<file path="src/rtl/fifo_arb_pkg.sv">
// Shared types and helpers for the FIFO write-port arbiter and its round-robin picker.
package fifo_arb_pkg;

    typedef enum logic {IDLE, LOCKED} arb_state_t;

    localparam int DEF_NUM_REQ   = 4;
    localparam int DEF_DATA_W    = 32;
    localparam int DEF_MAX_BURST = 4;
    localparam int MAX_REQ       = 8;

    typedef struct packed {
        logic       found;
        logic [2:0] idx;
    } rr_result_t;

    // First asserted bit after 'last', wrapping modulo n (n <= MAX_REQ).
    function automatic rr_result_t rr_next(input logic [MAX_REQ-1:0] valid,
                                           input logic [2:0]         last,
                                           input int unsigned        n);
        rr_result_t  res;
        logic [2:0]  cand;
        res = '0;
        for (int unsigned k = 1; k <= MAX_REQ; k++) begin
            cand = 3'((32'(last) + k) % n);
            if (k <= n && !res.found && valid[cand]) begin
                res.found = 1'b1;
                res.idx   = cand;
            end
        end
        return res;
    endfunction

endpackage

</file>
<file path="src/rtl/rr_picker.sv">
// Combinational round-robin priority search; shared by the write arbiter and a
// future read-side scheduler.
module rr_picker
    import fifo_arb_pkg::*;
#(
    parameter  int NUM_REQ = DEF_NUM_REQ,
    localparam int IDX_W   = $clog2(NUM_REQ)
) (
    input  logic [NUM_REQ-1:0] valid,
    input  logic [IDX_W-1:0]   last,
    output logic [IDX_W-1:0]   sel,
    output logic               found
);

    rr_result_t res;

    always_comb begin
        res = rr_next(MAX_REQ'(valid), 3'(last), NUM_REQ);
    end

    assign sel   = IDX_W'(res.idx);
    assign found = res.found;

endmodule

</file>
<file path="src/rtl/fifo_wr_arbiter.sv">
// Round-robin arbiter sharing the FIFO write port among NUM_REQ valid/ready
// producers, with bursts of up to MAX_BURST beats per grant.
//
//   state  | meaning
//   IDLE   | same-cycle round-robin pick among valid requesters
//   LOCKED | owner keeps the port until MAX_BURST beats or it drops valid
module fifo_wr_arbiter
    import fifo_arb_pkg::*;
#(
    parameter  int NUM_REQ   = DEF_NUM_REQ,
    parameter  int DATA_W    = DEF_DATA_W,
    parameter  int MAX_BURST = DEF_MAX_BURST,
    localparam int IDX_W     = $clog2(NUM_REQ),
    localparam int CNT_W     = $clog2(MAX_BURST + 1)
) (
    input  logic                            clk,
    input  logic                            rst,
    input  logic [NUM_REQ-1:0]              req_valid,
    input  logic [NUM_REQ-1:0][DATA_W-1:0]  req_data,
    output logic [NUM_REQ-1:0]              req_ready,
    input  logic                            full,
    output logic                            wr_en,
    output logic [DATA_W-1:0]               data_in,
    output logic [IDX_W-1:0]                grant_id,
    output logic                            busy
);

    arb_state_t         state, state_nxt;
    logic [IDX_W-1:0]   last_grant, owner, pick, sel;
    logic               pick_found, sel_vld;
    logic [CNT_W-1:0]   beat_cnt;
    logic               burst_done;

    rr_picker #(.NUM_REQ(NUM_REQ)) u_picker (
        .valid (req_valid),
        .last  (last_grant),
        .sel   (pick),
        .found (pick_found)
    );

    always_ff @(posedge clk or negedge rst) begin
        if (!rst) state <= IDLE;
        else      state <= state_nxt;
    end

    assign burst_done = wr_en && ((beat_cnt + 1'b1) == CNT_W'(MAX_BURST));

    always_comb begin
        state_nxt = state;
        case (state)
            IDLE:    if (wr_en && MAX_BURST > 1) state_nxt = LOCKED;
            LOCKED:  if (burst_done || !req_valid[owner]) state_nxt = IDLE;
            default: state_nxt = IDLE;
        endcase
    end

    // Outputs are gated by rst so the FIFO never sees a write while in reset.
    always_comb begin
        sel     = pick;
        sel_vld = pick_found;
        if (state == LOCKED) begin
            sel     = owner;
            sel_vld = 1'b1;
        end
        req_ready = '0;
        if (sel_vld && !full && rst) req_ready[sel] = 1'b1;
        wr_en   = |(req_valid & req_ready);
        data_in = '0;
        if (sel_vld && rst) data_in = req_data[sel];
        busy    = rst && (state == LOCKED);
    end

    always_ff @(posedge clk or negedge rst) begin
        if (!rst) begin
            last_grant <= IDX_W'(NUM_REQ - 1);
            owner      <= '0;
            beat_cnt   <= '0;
            grant_id   <= '0;
        end else begin
            if (wr_en) grant_id <= sel;
            case (state)
                IDLE: begin
                    if (wr_en) begin
                        if (MAX_BURST == 1) begin
                            last_grant <= sel;
                        end else begin
                            owner    <= sel;
                            beat_cnt <= CNT_W'(1);
                        end
                    end
                end
                LOCKED: begin
                    if (wr_en) begin
                        if (burst_done) begin
                            last_grant <= owner;
                            beat_cnt   <= '0;
                        end else begin
                            beat_cnt <= beat_cnt + 1'b1;
                        end
                    end else if (!req_valid[owner]) begin
                        last_grant <= owner;
                        beat_cnt   <= '0;
                    end
                end
                default: ;
            endcase
        end
    end

endmodule

</file>
<file path="config.mk">
export PLATFORM = ihp-sg13g2
export DESIGN_NAME = fifo_wr_arbiter
export DESIGN_NICKNAME = d
export VERILOG_FILES = /design/src/rtl/fifo_arb_pkg.sv /design/src/rtl/rr_picker.sv /design/src/rtl/fifo_wr_arbiter.sv
export SDC_FILE = /design/constraint.sdc
export NUM_CORES = 1
export LEC_CHECK = 0
export BUFFER_PORTS_ARGS = -buffer_cell sg13g2_buf_2
export CAP_MARGIN = 20
export CORE_MARGIN = 20
export CORE_UTILIZATION = 47
export CTS_CLUSTER_DIAMETER = 120
export DETAILED_ROUTE_END_ITERATION = 10
export GPL_ROUTABILITY_DRIVEN = 0
export PLACE_DENSITY = 0.88
export SLEW_MARGIN = 20
export SYNTH_ARGS = -nofsm -noshare
export SYNTH_HDL_FRONTEND = slang
export SYNTH_SLANG_ARGS = --single-unit
</file>
<file path="constraint.sdc">
create_clock -name clk -period 3.38 [get_ports clk]
set_input_delay 0.169 -clock clk [delete_from_list [all_inputs] [get_ports clk]]
set_output_delay 0.169 -clock clk [all_outputs]
set_load 0.05 [all_outputs]
</file>
==> impl_metrics.yaml <==
timing:
  post-route-period-util: 0.687
  setup_violations: 0
  finClkSkew_ns: 0.000243
  fmax_mhz: 430
  hold_viol: 0
  relSlewSlack: 0.853
  fin_hold_ws_ns: 0.224
  worst_slew_pin_slew_ns: 0.368
  slew_violations: 0
  rsz0062_at_grt: "false"
  finalSetupTns_ns: 0
  fin_crit_ns: 2.32
  drv_fanout: 0
critical_path:
  crit_start: "state"
  critPathTopFamily: "buffers and inverters"
  cpPeakStageDelay_ns: 0.33
  critPathBufInv: 5
  cp_data_arrival_time_ns: 2.15
  reg2reg_from: "state"
  crit_fanout: 8
  critPathMostFrequentCell: "buf_1"
  crit_path_end_kind: "output port"
  crit_slowest_cell: "nor2_1"
  path_cells: "buf_1 > nor3_1 > a22oi_1 > nor2_1 > buf_1 > buf_1 > buf_1 > a21o_1 > buf_2"
  path_class: "reg2out"
  startpoint_type: "register"
  crit_required_ns: 3.21
placement:
  dpl.hpwl_microns: 11900
  io_buffers: 174
  dp_cells: 483
  dpl_cell_area_sq_um: 5210
global_routing:
  grt_pass1_wl_microns: 20100
  grtUsageTotal: 0.113
  antenna_found_initial: 0
  grt_max_degree: 9
  grt_pass1_vias: 2880
  grt_overflow: 0
route:
  drt_iter0_drc: 205
  drcViolationCount: 0
  drtAntennaViolNets: 0
  drt-total-wl_microns: 13600
  post_drt_via_cell_ratio: 6.04
  dr_total_vias: 2937
  first_pass_iters: 4
  wire_per_inst_microns: 28.0
layout:
  fill_cells: 376
  layout-drive-gt1-share: 0.366
  layoutNonFillerInstCount: 486
  multi_input_area_sq_um: 2840
  fin_area_sq_um: 5260
  layout.nets: 623
  final-seq-area_sq_um: 490
  n_antenna_cell: 0
  area_growth_pct: 45.4
cts:
  cts_max_path_buffers: 2
  clk_pin_slew_worst_paths_ns: 0.04
  cts_tree: "built"
  cts_setup_buffers: 0
  clkLatencyLatePin_ns: 0.17
  cts_hold_buf: 0
  cts_root_buffer: "buf_4"
  cts_max_level: 1
  cts.repair.resized: 0
  numCtsBuffers: 3
  clock_sinks: 10
worst_hold_path:
  worstHoldPathType: "in2async"
synth:
  syn-cell-area_sq_um: 3620
  ys_ff_latch: 10
  netlist_instances: 303
  synthMuxAreaShare: 0.191
  synth_warnings: 1
  yosys.area_share.simple: 0.253
  synth_nets: 438
  seq_area_frac_synth: 0.135
  post_synth_xor_area_fraction: 0.00401
  ys.flop_type: "dfrbpq_1"
  syn_area_per_cell_sq_um: 11.9
  synth_comb_area_leader: "compound AO/OA/AOI/OAI gates"
  synth_compound_area_frac: 0.337
  yosysUniqueCellTypes: 27
floorplanning:
  die-height_microns: 128
  tap-cell-count: 0
  die-width_microns: 128
  core_area_sq_um: 7260
  dieArea_sq_um: 16300
  start_util: 0.498
  ioPinCount: 175
  rows: 22
pwr:
  ir_drop_mv: 3.96
  power_density_nw_per_um2: 360
  p_leak_nw: 163
flow_run:
  maxCapViolCount: 0
run_status:
  run_status: "finished, final reports clean"
## layout by cell type, fill, tap and decap left out, drive strengths merged
cell type	netlist	routed
nand3b	2	2
nand2b	6	6
a22oi	3	3
mux4	1	1
nor3	6	6
nand3	37	37
and3	1	1
nand2	11	11
and4	1	1
xnor2	1	1
o21ai	45	45
dfrbpq	10	10
inv	8	8
and2	2	2
buf	30	213
a221oi	1	1
or4	5	5
nor4	1	1
mux2	36	36
nor2	15	15
or3	6	6
a21oi	38	38
or2	2	2
a21o	33	33
nand4	2	2
## final cells by class
type / instances / area share
Multi-Input combinational cell: 255 / 0.540
Timing Repair Buffer: 210 / 0.350
Sequential cell: 10 / 0.0932
Clock buffer: 3 / 0.00828
Inverter: 8 / 0.00828
## per-layer routing
layer | GRT usage | wire, microns
Metal2 | 0.302 | 7060
Metal3 | 0.166 | 5830
Metal4 | 0.00293 | 733
Metal5 | 0 | 0
## stage by stage
stage | utilization | total power [mW] | setup WS, ns
6_report | 0.724 | 1.89 | 1.06
5_1_grt | 0.724 | 2.01 | 0.862
4_1_cts | 0.724 | 1.89 | 1.11
3_5_place_dp | 0.718 | 1.82 | 1.31
3_3_place_gp | 0.718 | 1.79 | 1.40
2_1_floorplan | - | 1.44 | 1.91
## cell usage after synthesis (all sizes together) (3+ instances only)
cell type	instances	share of area
a22oi	3	0.0090
nand2b	6	0.015
o21ai	45	0.11
or3	6	0.021
mux2	36	0.18
or4	5	0.020
a21o	33	0.12
inv	8	0.012
dfrbpq	10	0.14
nor3	6	0.015
buf	30	0.067
nand3	37	0.093
nand2	11	0.022
nor2	15	0.030
a21oi	38	0.095
## worst register-to-register path: stages, from the launching register on
cell	delay [ns]
dfrbpq_1	0.25
buf_1	0.18
nand2b_1	0.26
mux2_1	0.19
inv_1	0.06
a221oi_1	0.26
buf_1	0.23
o21ai_1	0.18
mux2_1	0.17
## logic make-up after synthesis
family | count (synthesis)
xor+xnor | 1
flops | 10
compound gates | 120
buf+inv | 38
simple gates | 97
mux | 37
## path summary, 6_finish.rpt
kind	cells after the start	slack, ns	end
worst max-delay path	9	1.06	data_in[20]
min in group clk	2	0.31	beat_cnt[2]
worst max register to register	8	1.49	owner[1]
worst min register to register	2	0.31	beat_cnt[2]
worst min-delay path	1	0.22	state
max in group asynchronous	2	2.92	owner[0]
## report_power, final
group / switching [mW] / internal [mW]
combinational: 0.963 / 0.604
clock: 0.0252 / 0.0325
sequential: 0.0409 / 0.229
## state kept, by name, indices dropped and copies added (netlist names)
name / count
beat_cnt: 3
grant_id: 2
last_grant: 2
owner: 2
state: 1
(Power assumes the default switching activity.)
